File: config.mk
export PLATFORM = asap7
export DESIGN_NAME = gmii_rx_mac
export DESIGN_NICKNAME = d
export VERILOG_FILES = /design/src/rtl/gmii_pkg.sv /design/src/rtl/crc32_byte.sv /design/src/rtl/gmii_rx_mac.sv
export SDC_FILE = /design/constraint.sdc
export NUM_CORES = 1
export LEC_CHECK = 0
export ABC_AREA = 1
export BUFFER_PORTS_ARGS = -buffer_cell BUFx2_ASAP7_75t_R
export CORE_AREA = 0.8 0.8 14.2 14.4
export CORNER = BC
export CTS_CLUSTER_SIZE = 30
export DETAILED_ROUTE_END_ITERATION = 8
export DIE_AREA = 0 0 15 15.2
export PLACE_DENSITY = 0.89
export SYNTH_ARGS = -nofsm -noshare
export SYNTH_HDL_FRONTEND = slang
export SYNTH_SLANG_ARGS = --single-unit
export TNS_END_PERCENT = 50
File: constraint.sdc
# times in ps, capacitances in fF
create_clock -name clk -period 290 [get_ports clk]
set_clock_uncertainty 5 [all_clocks]
set_input_delay 0 -clock clk [delete_from_list [all_inputs] [get_ports clk]]
set_output_delay 0 -clock clk [all_outputs]
set_load 10 [all_outputs]
File: src/rtl/gmii_pkg.sv
// Shared definitions for the GMII receive MAC and the CRC helper.
// The transmit MAC also uses this package.
package gmii_pkg;

  localparam logic [7:0]  ETH_PRE  = 8'h55;
  localparam logic [7:0]  ETH_SFD  = 8'hD5;
  localparam logic [31:0] CRC_POLY = 32'hEDB88320;
  localparam logic [31:0] CRC_INIT = 32'hFFFFFFFF;

  // Framer states.
  // DROP discards the rest of a frame and waits for the carrier to go away.
  typedef enum logic [1:0] {
    IDLE     = 2'd0,
    PREAMBLE = 2'd1,
    PAYLOAD  = 2'd2,
    DROP     = 2'd3
  } rx_state_t;

endpackage

File: src/rtl/crc32_byte.sv
// Combinational Ethernet CRC-32 update for one byte.
// Uses the reflected polynomial and consumes the data byte LSB first.
// The register is not inverted here; callers handle the init value and the final complement.
module crc32_byte
  import gmii_pkg::*;
(
  input  logic [31:0] crc_i,
  input  logic [7:0]  data_i,
  output logic [31:0] crc_o
);

  logic [31:0] crcWork;

  // Fold the byte into the low bits, then run eight reflected shift/xor steps.
  always_comb begin
    crcWork = crc_i ^ {24'h000000, data_i};
    for (int i = 0; i < 8; i++) begin
      if (crcWork[0]) begin
        crcWork = {1'b0, crcWork[31:1]} ^ CRC_POLY;
      end else begin
        crcWork = {1'b0, crcWork[31:1]};
      end
    end
    crc_o = crcWork;
  end

endmodule

File: src/rtl/gmii_rx_mac.sv
// GMII receive framer.
// Strips the preamble/SFD, checks the FCS, drops the FCS bytes and streams the
// payload out as a non-stallable AXI-Stream with a bad-frame flag on tlast.
//
// Every byte is delayed through a four-byte shift register and one hold byte.
// When dv falls, the shift register therefore holds exactly the FCS, and the
// hold byte is the final payload byte.
module gmii_rx_mac
  import gmii_pkg::*;
#(
  parameter int MIN_FRAME_LEN = 64,
  parameter int MAX_FRAME_LEN = 1518
) (
  input  logic       clk,
  input  logic       rst_n,
  input  logic       clk_enable,
  input  logic [7:0] gmii_rxd,
  input  logic       gmii_rx_dv,
  input  logic       gmii_rx_er,
  output logic [7:0] m_axis_tdata,
  output logic       m_axis_tvalid,
  output logic       m_axis_tlast,
  output logic       m_axis_tuser,
  output logic       stat_good_frame,
  output logic       stat_bad_fcs,
  output logic       stat_bad_frame
);

  localparam logic [10:0] MIN_LEN   = 11'(MIN_FRAME_LEN);
  localparam logic [10:0] MAX_LEN   = 11'(MAX_FRAME_LEN);
  localparam logic [10:0] COUNT_SAT = 11'h7FF;

  rx_state_t state_q, state_d;

  // Cleared by reset.
  // Set by the first enabled cycle with dv low, so that a frame already in
  // flight at reset release is ignored.
  logic armed_q, armed_d;

  logic [7:0]  sr0_q, sr0_d;
  logic [7:0]  sr1_q, sr1_d;
  logic [7:0]  sr2_q, sr2_d;
  logic [7:0]  sr3_q, sr3_d;
  logic [7:0]  hold_q, hold_d;
  logic [31:0] crc_q, crc_d;
  logic [10:0] byteCount_q, byteCount_d;
  logic        errSeen_q, errSeen_d;
  logic        dropReported_q, dropReported_d;

  logic [7:0] tdata_q, tdata_d;
  logic       tvalid_q, tvalid_d;
  logic       tlast_q, tlast_d;
  logic       tuser_q, tuser_d;
  logic       goodPulse_q, goodPulse_d;
  logic       fcsPulse_q, fcsPulse_d;
  logic       framePulse_q, framePulse_d;

  logic [31:0] crcNext;
  logic [31:0] fcsRx;
  logic [10:0] countInc;
  logic        crcBad;
  logic        tooShort;

  // The byte leaving sr3 is the one folded into the running CRC.
  crc32_byte u_crc (
    .crc_i  (crc_q),
    .data_i (sr3_q),
    .crc_o  (crcNext)
  );

  // Signals derived from the current frame state.
  // sr3 is the first FCS byte on the wire, so it forms the least significant byte.
  always_comb begin
    fcsRx    = {sr0_q, sr1_q, sr2_q, sr3_q};
    crcBad   = (~crc_q != fcsRx);
    tooShort = (byteCount_q < MIN_LEN);
    countInc = (byteCount_q == COUNT_SAT) ? byteCount_q : byteCount_q + 11'd1;
  end

  // Next-state, datapath and output logic.
  // Outputs default to idle on every enabled cycle.
  always_comb begin
    state_d        = state_q;
    armed_d        = armed_q;
    sr0_d          = sr0_q;
    sr1_d          = sr1_q;
    sr2_d          = sr2_q;
    sr3_d          = sr3_q;
    hold_d         = hold_q;
    crc_d          = crc_q;
    byteCount_d    = byteCount_q;
    errSeen_d      = errSeen_q;
    dropReported_d = dropReported_q;
    tdata_d        = 8'h00;
    tvalid_d       = 1'b0;
    tlast_d        = 1'b0;
    tuser_d        = 1'b0;
    goodPulse_d    = 1'b0;
    fcsPulse_d     = 1'b0;
    framePulse_d   = 1'b0;

    case (state_q)
      IDLE: begin
        byteCount_d    = 11'd0;
        errSeen_d      = 1'b0;
        dropReported_d = 1'b0;
        crc_d          = CRC_INIT;
        if (!armed_q) begin
          if (!gmii_rx_dv) begin
            armed_d = 1'b1;
          end
        end else if (gmii_rx_dv) begin
          if (gmii_rx_er) begin
            state_d = DROP;
          end else if (gmii_rxd == ETH_PRE) begin
            state_d = PREAMBLE;
          end else if (gmii_rxd == ETH_SFD) begin
            state_d = PAYLOAD;
          end else begin
            state_d = DROP;
          end
        end
      end

      PREAMBLE: begin
        crc_d = CRC_INIT;
        if (!gmii_rx_dv) begin
          state_d      = IDLE;
          framePulse_d = 1'b1;
        end else if (gmii_rx_er) begin
          state_d = DROP;
        end else if (gmii_rxd == ETH_SFD) begin
          state_d = PAYLOAD;
        end else if (gmii_rxd != ETH_PRE) begin
          state_d = DROP;
        end
      end

      PAYLOAD: begin
        if (gmii_rx_dv) begin
          byteCount_d = countInc;
          if (gmii_rx_er) begin
            errSeen_d = 1'b1;
          end
          if (countInc > MAX_LEN) begin
            // Oversized frame: close the stream on the byte already in hold.
            // Report the frame here so that DROP does not report it a second time.
            tdata_d        = hold_q;
            tvalid_d       = 1'b1;
            tlast_d        = 1'b1;
            tuser_d        = 1'b1;
            framePulse_d   = 1'b1;
            dropReported_d = 1'b1;
            state_d        = DROP;
          end else begin
            sr0_d = gmii_rxd;
            sr1_d = sr0_q;
            sr2_d = sr1_q;
            sr3_d = sr2_q;
            if (byteCount_q >= 11'd4) begin
              hold_d = sr3_q;
              crc_d  = crcNext;
            end
            if (byteCount_q >= 11'd5) begin
              tdata_d  = hold_q;
              tvalid_d = 1'b1;
            end
          end
        end else begin
          state_d = IDLE;
          if (byteCount_q >= 11'd5) begin
            tdata_d  = hold_q;
            tvalid_d = 1'b1;
            tlast_d  = 1'b1;
            tuser_d  = crcBad | errSeen_q | tooShort;
            if (crcBad) begin
              fcsPulse_d = 1'b1;
            end else if (errSeen_q || tooShort) begin
              framePulse_d = 1'b1;
            end else begin
              goodPulse_d = 1'b1;
            end
          end else begin
            // The hold byte was never filled, so there is no payload to deliver.
            framePulse_d = 1'b1;
          end
        end
      end

      DROP: begin
        if (!gmii_rx_dv) begin
          state_d = IDLE;
          if (!dropReported_q) begin
            framePulse_d = 1'b1;
          end
        end
      end

      default: begin
        state_d = IDLE;
      end
    endcase
  end

  // FSM state register; advances only on byte-qualified cycles.
  always_ff @(posedge clk or negedge rst_n) begin
    if (!rst_n) begin
      state_q <= IDLE;
      armed_q <= 1'b0;
    end else if (clk_enable) begin
      state_q <= state_d;
      armed_q <= armed_d;
    end
  end

  // Shift register, hold byte, CRC and per-frame bookkeeping.
  always_ff @(posedge clk or negedge rst_n) begin
    if (!rst_n) begin
      sr0_q          <= 8'h00;
      sr1_q          <= 8'h00;
      sr2_q          <= 8'h00;
      sr3_q          <= 8'h00;
      hold_q         <= 8'h00;
      crc_q          <= CRC_INIT;
      byteCount_q    <= 11'd0;
      errSeen_q      <= 1'b0;
      dropReported_q <= 1'b0;
    end else if (clk_enable) begin
      sr0_q          <= sr0_d;
      sr1_q          <= sr1_d;
      sr2_q          <= sr2_d;
      sr3_q          <= sr3_d;
      hold_q         <= hold_d;
      crc_q          <= crc_d;
      byteCount_q    <= byteCount_d;
      errSeen_q      <= errSeen_d;
      dropReported_q <= dropReported_d;
    end
  end

  // Output registers.
  // Each holds its value until the next enabled cycle, when the sink samples it.
  always_ff @(posedge clk or negedge rst_n) begin
    if (!rst_n) begin
      tdata_q      <= 8'h00;
      tvalid_q     <= 1'b0;
      tlast_q      <= 1'b0;
      tuser_q      <= 1'b0;
      goodPulse_q  <= 1'b0;
      fcsPulse_q   <= 1'b0;
      framePulse_q <= 1'b0;
    end else if (clk_enable) begin
      tdata_q      <= tdata_d;
      tvalid_q     <= tvalid_d;
      tlast_q      <= tlast_d;
      tuser_q      <= tuser_d;
      goodPulse_q  <= goodPulse_d;
      fcsPulse_q   <= fcsPulse_d;
      framePulse_q <= framePulse_d;
    end
  end

  // Qualify the outputs with clk_enable.
  // In 10/100 mode a beat or pulse is then visible for exactly one enabled cycle.
  always_comb begin
    m_axis_tdata    = clk_enable ? tdata_q : 8'h00;
    m_axis_tvalid   = clk_enable & tvalid_q;
    m_axis_tlast    = clk_enable & tlast_q;
    m_axis_tuser    = clk_enable & tuser_q;
    stat_good_frame = clk_enable & goodPulse_q;
    stat_bad_fcs    = clk_enable & fcsPulse_q;
    stat_bad_frame  = clk_enable & framePulse_q;
  end

endmodule

==> impl_metrics.tcl, run 1 <==
set metrics [dict create \
    p_leak_nw 62.14 \
    drt-pass1-iter-count 4 \
    drtIter0Drc 168 \
    endpoint "crc_q[21]" \
    track_usage_pct 10.42 \
    synth_cells 739 \
    critical_path_depth 14 \
    fill_cells 848 \
    clock_latency_ps 52 \
    m2_length_um 651 \
    grt_pass1_wl_um 3052 \
    finalSetupViolCount 0 \
    row_count 50 \
    num_antenna_cells 0 \
    yosysUniqueCellTypes 30 \
    crit_slowest_cell "DFFASRHQNx1" \
    maxCapViolCount 0 \
    root_buffer "BUFx4" \
    wl_m4_um 204 \
    fmax_mhz 3513 \
    outcome "finished clean" \
    synth.yosys.warnings 1 \
    cts_sinks 102 \
    max_slew.worst_pin.slew_ps 115.2 \
    power_density_nw_per_um2 41930 \
    relSlewSlack_pct 63.99 \
    cts_tree "built" \
    wire_per_inst_um 1.813 \
    final_nets 948 \
    required_ps 323 \
    peakVddDrop_uv 18080 \
    min-delay-path-class "in2async" \
    max_stage_delay_ps 55 \
    cp_data_arrival_time_ps 318 \
    worstPathCellList "NOR2x2 -> NAND2x2 -> NOR2x2 -> NAND2x2 -> BUFx6f -> AOI21x1 -> AOI21x1 -> INVx1 -> AOI21x1 -> OAI21x1 -> AOI21x1 -> BUFx6f -> NAND2x1 -> NAND2x2" \
    io_pins 27 \
    multiInputGateArea_um2 53.73 \
    rsz0062_at_grt "yes" \
    end_kind "flop" \
    die_area_um2 228.0 \
    grt_pass1_vias 6262 \
    cts_buffers 9 \
    final_hold_viol_count 0 \
    port-buffer-count 26 \
    die_w_um 15 \
    synth_area_um2 100.2 \
    antenna_left 0 \
    drv_slew 0 \
    start_util_pct 55.63 \
    h-tree-depth 3 \
    drive_above_1_share_pct 24.57 \
    path_buf_inv 3 \
    hold_slack_ps 0.2899 \
    min_period_ps 284.6 \
    ff2ff_setup_slack_ps 5 \
    core-area_um2 180.1 \
    gp_congestion 0.5983 \
    regToRegStartpoint "byteCount_q[3]" \
    finalCritPeriodShare_pct 98.15 \
    area_growth_pct 16.62 \
    critPathLaunchType "flop" \
    wl_m3_um 1012 \
    die_h_um 15.20 \
    worstRegToRegCells 14 \
    vias_per_cell 6.503 \
    dp_hpwl_um 1395 \
    cp_max_fo 17 \
    worstSetupPathType "reg2reg" \
    synth-seq-area-share_pct 38.60 \
    grt_overflow 0 \
    crit_family "simple AND/OR/NAND/NOR gates" \
    seqCellArea_um2 38.67 \
    cts_buffer_depth 2 \
    r2r_end "crc_q[21]" \
    crit_start "byteCount_q[3]" \
    grt_max_degree 33 \
    syn_avg_cell_area_um2 0.1355 \
    drc_errors 0 \
    vias 6763 \
    synth_seq_cells 102 \
    power_mw 4.898 \
    drt_wl_total_um 1886 \
    crit_top_cell "AOI21x1" \
    clk_pin_slew_worst_paths_ps 27 \
]
[synth_stat cells]
library cell,instances,share of area (%)
AND2x2,7,0.61
AND3x1,16,1.4
AND4x1,8,0.82
AND5x1,2,0.23
AO21x1,56,4.9
AO22x1,1,0.13
AO32x1,9,1.0
AOI211x1,2,0.35
AOI21x1,40,4.7
BUFx2,9,0.66
BUFx3,7,0.61
BUFx6f,10,1.5
DFFASRHQNx1,102,39
INVx1,113,4.9
INVx2,1,0.058
NAND2x1,130,11
NAND2x2,10,1.5
NAND3x1,3,0.48
NOR2x1,71,6.2
NOR2x2,3,0.44
NOR3x1,1,0.16
OA21x2,3,0.31
OAI21x1,42,4.9
OAI22x1,9,1.3
OR2x2,3,0.26
OR4x1,2,0.20
OR5x1,1,0.12
TIEHIx1,1,0.044
XNOR2x2,12,1.9
XOR2x2,65,10
[final cells by class]
class                   count  area share [%]
inverters                 114           4.294
clock inverters             7           1.623
multi-input cells         496           45.99
flip-flops and latches    102           33.10
well taps                 100           2.496
tie cells                 102           3.819
repair buffers            110           7.888
clock buffers               9          0.7863
[state kept, by name (all words and copies together) (netlist names), 2 cells and up]
name / cells
state_q: 2
crc_q: 32
sr3_q: 8
hold_q: 8
sr0_q: 8
sr1_q: 8
sr2_q: 8
byteCount_q: 11
tdata_q: 8
[tightest hold or removal path: stages]
cell	delay, ps
BUFx2	10
BUFx2	11
BUFx2	12
BUFx2	12
BUFx2	16
BUFx6f	20
[routing by layer]
metal  track usage, %  share of wire (%)  up-vias
M1                  -                  -     2610
M2              23.78                 35     3722
M3              22.72                 54      409
M4              2.708                 11       22
M5              1.396               0.90        0
M6                  0                  0        0
M7                  0                  0        -
[where the power goes]
group	switching [mW]	internal [mW]	leakage [nW]
combinational	1.80	1.77	49.2
sequential	0.220	0.784	11.5
clock	0.218	0.103	1.43
total	2.24	2.66	62.1
[cells by family after synthesis]
logic type	share of synthesized area [%]
compound gates	17.58
xor+xnor	12.33
buf+inv	7.715
flops	38.60
other cells	0.04367
simple gates	23.73
[cell usage in the layout, fill, tap and decap left out, drive strengths merged, types with 3 or more instances in the layout]
cell type	count
AND2	7
XNOR2	12
TIEHI	102
AO21	56
NAND2	140
NOR2	74
AND4	8
AOI21	40
OR2	3
NAND3	3
OAI22	9
XOR2	65
BUF	119
OAI21	42
OA21	3
CKINVDC	5
AND3	16
AO32	9
DFFASRHQN	102
INV	116
[metrics by stage]
step                area [um^2]  setup WS (ps)  std cells  utilization (%)  TNS (ps)
detailed placement        109.9          5.489        971            61.04         0
floorplan                 104.6          8.541        840                -         0
global placement          109.9          10.56        971            61.04         0
finish                    116.8          5.372       1040            64.87         0
CTS                       116.1         0.4041       1033            64.46         0
global route              116.8         -2.237       1040            64.87    -16.09
[what timing repair did]
| item | in CTS | in global routing |
|---|---|---|
| hold endpoints to repair | 65 | 0 |
| hold buffers | 46 | 0 |
| setup buffers | 0 | 7 |
| resized for setup | 0 | 3 |
| setup endpoints to repair | 0 | 71 |
[worst min path at each step]
stage | cells past startpoint | to | slack, ps | start
after floorplan | 0 | crc_q[0] | -31 | rst_n
after global placement | 3 | sr0_q[4] | 12 | gmii_rxd[4]
after detailed placement | 3 | sr0_q[4] | 12 | gmii_rxd[4]
after CTS | 6 | state_q[0] | 0.8 | gmii_rx_dv
after global routing | 6 | sr2_q[7] | 1 | rst_n
final | 6 | sr1_q[7] | 0.3 | rst_n
Note: power is estimated with default switching activity, not from simulation.
==> run 2, diff against run 1 <==
==> constraint.sdc (replaced) <==
# times in ps, capacitances in fF
create_clock -name clk -period 253 [get_ports clk]
set_clock_uncertainty 5 [all_clocks]
set_input_delay 0 -clock clk [delete_from_list [all_inputs] [get_ports clk]]
set_output_delay 0 -clock clk [all_outputs]
set_load 10 [all_outputs]
==> run 2 against run 1 <==
Net effect: the flow now finishes with violations (negative setup slack); total power is 17% higher; clock power increased by 7.2%; first-iteration DRC count fell by 11%; final area rose by 2.8%; core utilization up 1.8 points; worst hold slack better by 2.4 ps; via count grew 2.0%; critical path type unchanged; maximum frequency is 4.9% higher; critical endpoint is now sr1_q[1]; die area unchanged; register-to-register slack got worse by 24 ps.
==> impl_metrics.tcl, run 2 (synthesis gave the netlist of run 1 again) <==
set metrics [dict create \
    outcome "complete, but fails checks" \
    core-area_um2 180.1 \
    gp_congestion 0.6100 \
    root_buffer "BUFx4" \
    drt-pass1-iter-count 3 \
    drt_wl_total_um 1956 \
    row_count 50 \
    p_sw_share_pct 45.88 \
    area_growth_pct 19.90 \
    cts_tree "built" \
    worstRegToRegCells 12 \
    cp_data_arrival_time_ps 305 \
    clock_latency_ps 51 \
    clkPwrFrac_pct 6.0 \
    final_cell_mix "NAND2x1 (115), INVx1 (111), DFFASRHQNx1 (102), TIEHIx1 (102), BUFx2 (76)" \
    critPathLaunchType "flop" \
    num_antenna_cells 0 \
    fmax_mhz 3686 \
    relSlewSlack_pct 76.14 \
    drtIter0Drc 150 \
    r2r_end "sr1_q[1]" \
    path_buf_inv 2 \
    drv_slew 0 \
    regMostFlops "crc_q" \
    final_common_cell "NAND2x1" \
    die_h_um 15.20 \
    dp_hpwl_um 1431 \
    grt_max_degree 34 \
    max_stage_delay_ps 51 \
    drc_errors 0 \
    largest_reg_flops 32 \
    regToRegStartpoint "byteCount_q[0]" \
    vias 6897 \
    p_int_mw 3.103 \
    violations "negative setup slack" \
    ff2ff_setup_slack_ps -18 \
    cp_max_fo 10 \
    crit_family "simple AND/OR/NAND/NOR gates" \
    start_util_pct 55.63 \
    hold-path-cell-count 6 \
    cts_sinks 102 \
    track_usage_pct 10.78 \
    pwr-share-seq_pct 20.0 \
    maxCapViolCount 0 \
    port-buffer-count 26 \
    min_from "gmii_rx_er" \
    peakVddDrop_uv 18010 \
    io_pins 27 \
    rsz0062_at_grt "yes" \
    clk_pin_slew_worst_paths_ps 23 \
    p_switching_mw 2.631 \
    top_regs "crc_q x32, byteCount_q x11" \
    cts_buffers 9 \
    antenna_left 0 \
    cts_buffer_depth 2 \
    h-tree-depth 3 \
    max_slew.worst_pin.slew_ps 76.36 \
    required_ps 286 \
    wire_per_inst_um 1.835 \
    place_inst 996 \
    min_period_ps 271.3 \
    place_ws_ps -11.00 \
    layout_setup_ws_ps -18.32 \
    worstPathCellList "NOR2x2 -> NAND2x2 -> NOR2x2 -> NAND2x2 -> OAI21x1 -> NAND3x1 -> OAI21x1 -> AOI211x1 -> BUFx6f -> BUFx4f -> NOR2x1 -> AOI21x1" \
    final_hold_viol_count 0 \
    finalCritPeriodShare_pct 107.2 \
    crit_slowest_cell "DFFASRHQNx1" \
    worstSetupPathType "reg2reg" \
    final_nets 974 \
    p_comb_share_pct 74.0 \
    grt_overflow 0 \
    drive_above_1_share_pct 28.57 \
    die_area_um2 228.0 \
    finalSetupViolCount 72 \
    power_density_nw_per_um2 47740 \
    min-delay-path-class "in2reg" \
    stdcell_count 1066 \
    end_kind "flop" \
    vias_per_cell 6.470 \
    p_leak_nw 66.92 \
    grt_pass1_vias 6554 \
    whs_endpoint "errSeen_q" \
    grt_pass1_wl_um 3152 \
    die_w_um 15 \
]
run 2: cell types whose count changed in the layout (fill, tap and decap cells not counted), moves of 4 or more:
cell	before	now
BUFx6f	11	17
BUFx2	72	76
BUFx3	27	40
NAND2x2	10	25
NAND2x1	130	115
run 2: how the worst max path moves through the flow:
stage	endpoint	slack (ps)	startpoint	cells past startpoint
3_5_place_dp	crc_q[8]	-11	byteCount_q[4]	13
4_1_cts	sr1_q[7]	-13	byteCount_q[0]	12
3_3_place_gp	crc_q[20]	-8	byteCount_q[4]	13
2_1_floorplan	crc_q[12]	-26	byteCount_q[1]	14
5_1_grt	sr1_q[1]	-27	byteCount_q[0]	12
6_report	sr1_q[1]	-18	byteCount_q[0]	12
run 2: through the flow:
stage | hold slack [ps] | area [um^2] | power, mW | TNS (ps) | util (%)
3_3_place_gp | 4.628 | 112.8 | 5.191 | -280.3 | 62.67
5_1_grt | 2.517 | 120.1 | 5.907 | -1502 | 66.70
4_1_cts | 1.050 | 119.3 | 5.653 | -658.9 | 66.24
3_5_place_dp | 4.009 | 112.8 | 5.244 | -484.6 | 62.67
2_1_floorplan | -30.79 | 105.3 | 4.868 | -1467 | -
6_report | 2.688 | 120.1 | 5.733 | -863.8 | 66.70
run 2: power by group through the flow:
stage,clock (mW),sequential [mW],combinational [mW]
floorplan,0,1.12,3.75
global placement,0,1.16,4.03
CTS,0.343,1.14,4.17
detailed placement,0,1.16,4.08
global route,0.361,1.16,4.39
finish,0.344,1.14,4.24
run 2: worst min-delay path: cells and delay by family:
family / cells / cell delay, ps
buffers and inverters: 4 / 48
AO/OA/AOI/OAI: 1 / 19
AND/OR/NAND/NOR: 1 / 6
run 2: per-layer routing:
layer | vias up | routed length (um) | GRT usage (%)
M1 | 2662 | - | -
M2 | 3828 | 662 | 23.98
M3 | 373 | 1043 | 23.53
M4 | 34 | 206 | 2.052
M5 | 0 | 43 | 2.865
M6 | 0 | 0 | 0
M7 | - | 0 | 0
run 2: timing repair:
item                                    CTS  global route
endpoints found under the hold margin   137             0
hold buffers                             49             0
endpoints found under the setup margin   72            75
setup buffers                             2             0
pin swaps                                 3             5
resized for setup                        12            16
cloned                                    3             0
run 2: cell type report:
type,count,area (um^2)
sequential,102,38.67
tie,102,4.461
inverter,114,5.030
timing repair buffer,136,12.20
clock buffer,10,0.9914
multi-input combinational,496,54.78
tap,100,2.916
clock inverter,6,1.050
fill,810,59.97
==> run 3, diff against run 2 <==
--- a/config.mk
+++ b/config.mk
@@ -7,13 +7,15 @@
 export LEC_CHECK = 0
 export ABC_AREA = 1
 export BUFFER_PORTS_ARGS = -buffer_cell BUFx2_ASAP7_75t_R
-export CORE_AREA = 0.8 0.8 14.2 14.4
+export CORE_AREA = 0.8 0.8 14.7 14.9
 export CORNER = BC
 export CTS_CLUSTER_SIZE = 30
 export DETAILED_ROUTE_END_ITERATION = 8
-export DIE_AREA = 0 0 15 15.2
+export DIE_AREA = 0 0 15.5 15.7
 export PLACE_DENSITY = 0.89
 export SYNTH_ARGS = -nofsm -noshare
 export SYNTH_HDL_FRONTEND = slang
+export SYNTH_HIERARCHICAL = 1
+export SYNTH_MINIMUM_KEEP_SIZE = 0
 export SYNTH_SLANG_ARGS = --single-unit
 export TNS_END_PERCENT = 50
==> constraint.sdc (replaced) <==
# times in ps, capacitances in fF
create_clock -name clk -period 253 [get_ports clk]
set_clock_uncertainty 5 [all_clocks]
set_input_delay 25.3 -clock clk [delete_from_list [all_inputs] [get_ports clk]]
set_output_delay 25.3 -clock clk [all_outputs]
set_load 10 [all_outputs]
==> run 3 against run 2 <==
Net effect: the run still ends with negative setup slack unresolved; register-to-register slack got worse by 2 ps; area after synthesis increased by 7.3%; critical path depth increased by 3; non-clock buffer count increased by 6; maximum frequency decreased by 0.67%; cell count increased by 3.3%; die area increased by 6.7%; routed wire length increased by 9.8%; first-iteration DRC count decreased by 19%; final area increased by 6.7%; global-route usage increased by 0.34 points; clock power increased by 6.1%; largest cell class unchanged.
==> impl_metrics.tcl, run 3 <==
set metrics [dict create \
    power_density_nw_per_um2 54290 \
    peakVddDrop_uv 18920 \
    grt_pass1_vias 6906 \
    cts_sinks 102 \
    worstPathCellList "BUFx3 -> NOR2x1 -> NAND2x1 -> INVx1 -> NAND2x1 -> NAND2x1 -> BUFx3 -> OAI21x1 -> NAND3x1 -> AOI21x1 -> OAI21x1 -> BUFx6f -> BUFx6f -> AOI21x1 -> NOR2x2" \
    synth_area_leader_cell "DFFASRHQNx1" \
    drt-pass1-iter-count 4 \
    worstRegToRegCells 15 \
    crit_family "buffers and inverters" \
    final_nets 1005 \
    regMostFlops "crc_q" \
    cp_data_arrival_time_ps 306 \
    antenna_left 0 \
    crit_start "byteCount_q[3]" \
    h-tree-depth 3 \
    clk_pin_slew_worst_paths_ps 25 \
    grt_overflow 0 \
    hold-path-cell-count 5 \
    synth_cells 771 \
    grt_pass1_wl_um 3446 \
    drv_slew 0 \
    start_util_pct 55.18 \
    max_slew.worst_pin.slew_ps 154.9 \
    finalCritPeriodShare_pct 108.0 \
    clock_latency_ps 52 \
    timing.setup.tns_ps -1062 \
    wire_per_inst_um 1.951 \
    synthArstFlopShare_pct 100.0 \
    whs_endpoint "sr0_q[0]" \
    grt_max_degree 69 \
    min-delay-path-class "in2reg" \
    cts_buffers 9 \
    io_pins 27 \
    max_stage_delay_ps 53 \
    crit_top_cell "NAND2x1" \
    final_cell_mix "DFFASRHQNx1 (102), TIEHIx1 (102), INVx1 (101)" \
    ys_top_cells_by_area "DFFASRHQNx1 (36%), XOR2x2 (12%), NOR2x1 (8.5%), AOI21x1 (6.8%), OAI21x1 (4.8%)" \
    worstSetupPathType "reg2reg" \
    hold_slack_ps 5.148 \
    p_leak_nw 74.84 \
    drive_above_1_share_pct 36.01 \
    fill_cells 844 \
    violations "negative setup slack" \
    drtIter0Drc 121 \
    crit_slowest_cell "DFFASRHQNx1" \
    maxCapViolCount 0 \
    required_ps 286 \
    synth_ff_type "DFFASRHQNx1" \
    seqCellArea_um2 38.67 \
    track_usage_pct 11.12 \
    rsz0062_at_grt "yes" \
    vias_per_cell 6.748 \
    largest_reg_flops 32 \
    row_count 52 \
    synth-seq-area-share_pct 35.96 \
    gp_congestion 0.6458 \
    cp_max_fo 8 \
    layout_setup_ws_ps -20.14 \
    r2r_end "crc_q[16]" \
    critPathLaunchType "flop" \
    port-buffer-count 26 \
    yosysUniqueCellTypes 36 \
    syn_avg_cell_area_um2 0.1394 \
    min_period_ps 273.1 \
    synth_common_cells "NOR2x1 (104), DFFASRHQNx1 (102), INVx1 (101)" \
    min_from "gmii_rxd[0]" \
    die_h_um 15.70 \
    end_kind "flop" \
    dp_hpwl_um 1563 \
    path_buf_inv 5 \
    drt_wl_total_um 2148 \
    core-area_um2 194.8 \
    cts_tree "built" \
    fmax_mhz 3661 \
    ff2ff_setup_slack_ps -20 \
    synth_area_um2 107.5 \
    drc_errors 0 \
    num_antenna_cells 0 \
    finalSetupViolCount 72 \
    outcome "complete, but fails checks" \
    cts_buffer_depth 2 \
    vias 7429 \
    top_regs "crc_q x32, byteCount_q x11" \
    multiInputGateArea_um2 60.49 \
    die_w_um 15.50 \
    root_buffer "BUFx4" \
    relSlewSlack_pct 51.60 \
    synth_seq_cells 102 \
    yosysMostFrequentCell "NOR2x1" \
    synth_top_area_share_pct 35.96 \
    final_hold_viol_count 0 \
    regToRegStartpoint "byteCount_q[3]" \
    place_ws_ps -11.29 \
    synth.yosys.warnings 33 \
    die_area_um2 243.4 \
    area_growth_pct 19.16 \
]
run 3: cell type report:
type / count / share of cell area [%]
flip-flops and latches: 102 / 30.18
multi-input cells: 521 / 47.22
repair buffers: 142 / 10.83
clock buffers: 10 / 0.8991
inverters: 114 / 4.063
tie cells: 102 / 3.482
well taps: 104 / 2.367
clock inverters: 6 / 0.9560
run 3: worst register-to-register path: cells and delay by family, from the launching register on:
family / cells / stage delay, ps
flops: 1 / 53
buf+inv: 5 / 85
simple gates: 6 / 68
compound gates: 4 / 49
run 3: worst max path at each step:
stage	endpoint	slack, ps	cells after the start
after floorplan	crc_q[10]	-21	11
after global placement	sr1_q[1]	-7	13
after detailed placement	sr1_q[6]	-11	13
after CTS	sr1_q[3]	-13	12
after global routing	crc_q[16]	-27	15
final	crc_q[16]	-20	15
run 3: logic make-up after synthesis:
| logic type | count (synthesis) | share of synthesized area, % |
|---|---|---|
| AND/OR/NAND/NOR | 274 | 25.03 |
| flip-flops | 102 | 35.96 |
| XOR/XNOR | 91 | 13.57 |
| buffers and inverters | 147 | 8.327 |
| AO/OA/AOI/OAI | 156 | 17.06 |
| other | 1 | 0.04068 |
run 3: per-stage QoR:
stage | utilization (%) | std cells | power, mW | instance area, um^2
after detailed placement | 62.18 | 1047 | 6.467 | 121.2
final | 65.75 | 1101 | 6.955 | 128.1
after CTS | 65.47 | 1099 | 6.906 | 127.6
after global routing | 65.75 | 1101 | 7.154 | 128.1
after global placement | 62.18 | 1047 | 6.395 | 121.2
after floorplan | - | 872 | 5.886 | 112.3
run 3: routing by layer:
layer | wire (um) | part of all wire [%] | global-route usage (%) | vias to the layer above
M1 | - | - | - | 2765
M7 | 0 | 0 | 0 | -
M4 | 211 | 9.8 | 1.497 | 40
M5 | 45 | 2.1 | 2.840 | 0
M6 | 0 | 0 | 0 | 0
M2 | 707 | 33 | 24.19 | 4103
M3 | 1185 | 55 | 25.15 | 521
run 3: where the power goes:
group          internal [mW]  switching (mW)
Combinational           3.02            2.47
Sequential             0.881           0.219
Clock                  0.132           0.233
run 3: repair_timing:
| item | in CTS | in global routing |
|---|---|---|
| resized for setup | 23 | 4 |
| gates cloned | 3 | 0 |
| hold buffers | 23 | 0 |
| pin swaps | 9 | 4 |
| endpoints found under the setup margin | 72 | 73 |
| hold endpoints to repair | 30 | 0 |
| setup buffers | 12 | 2 |
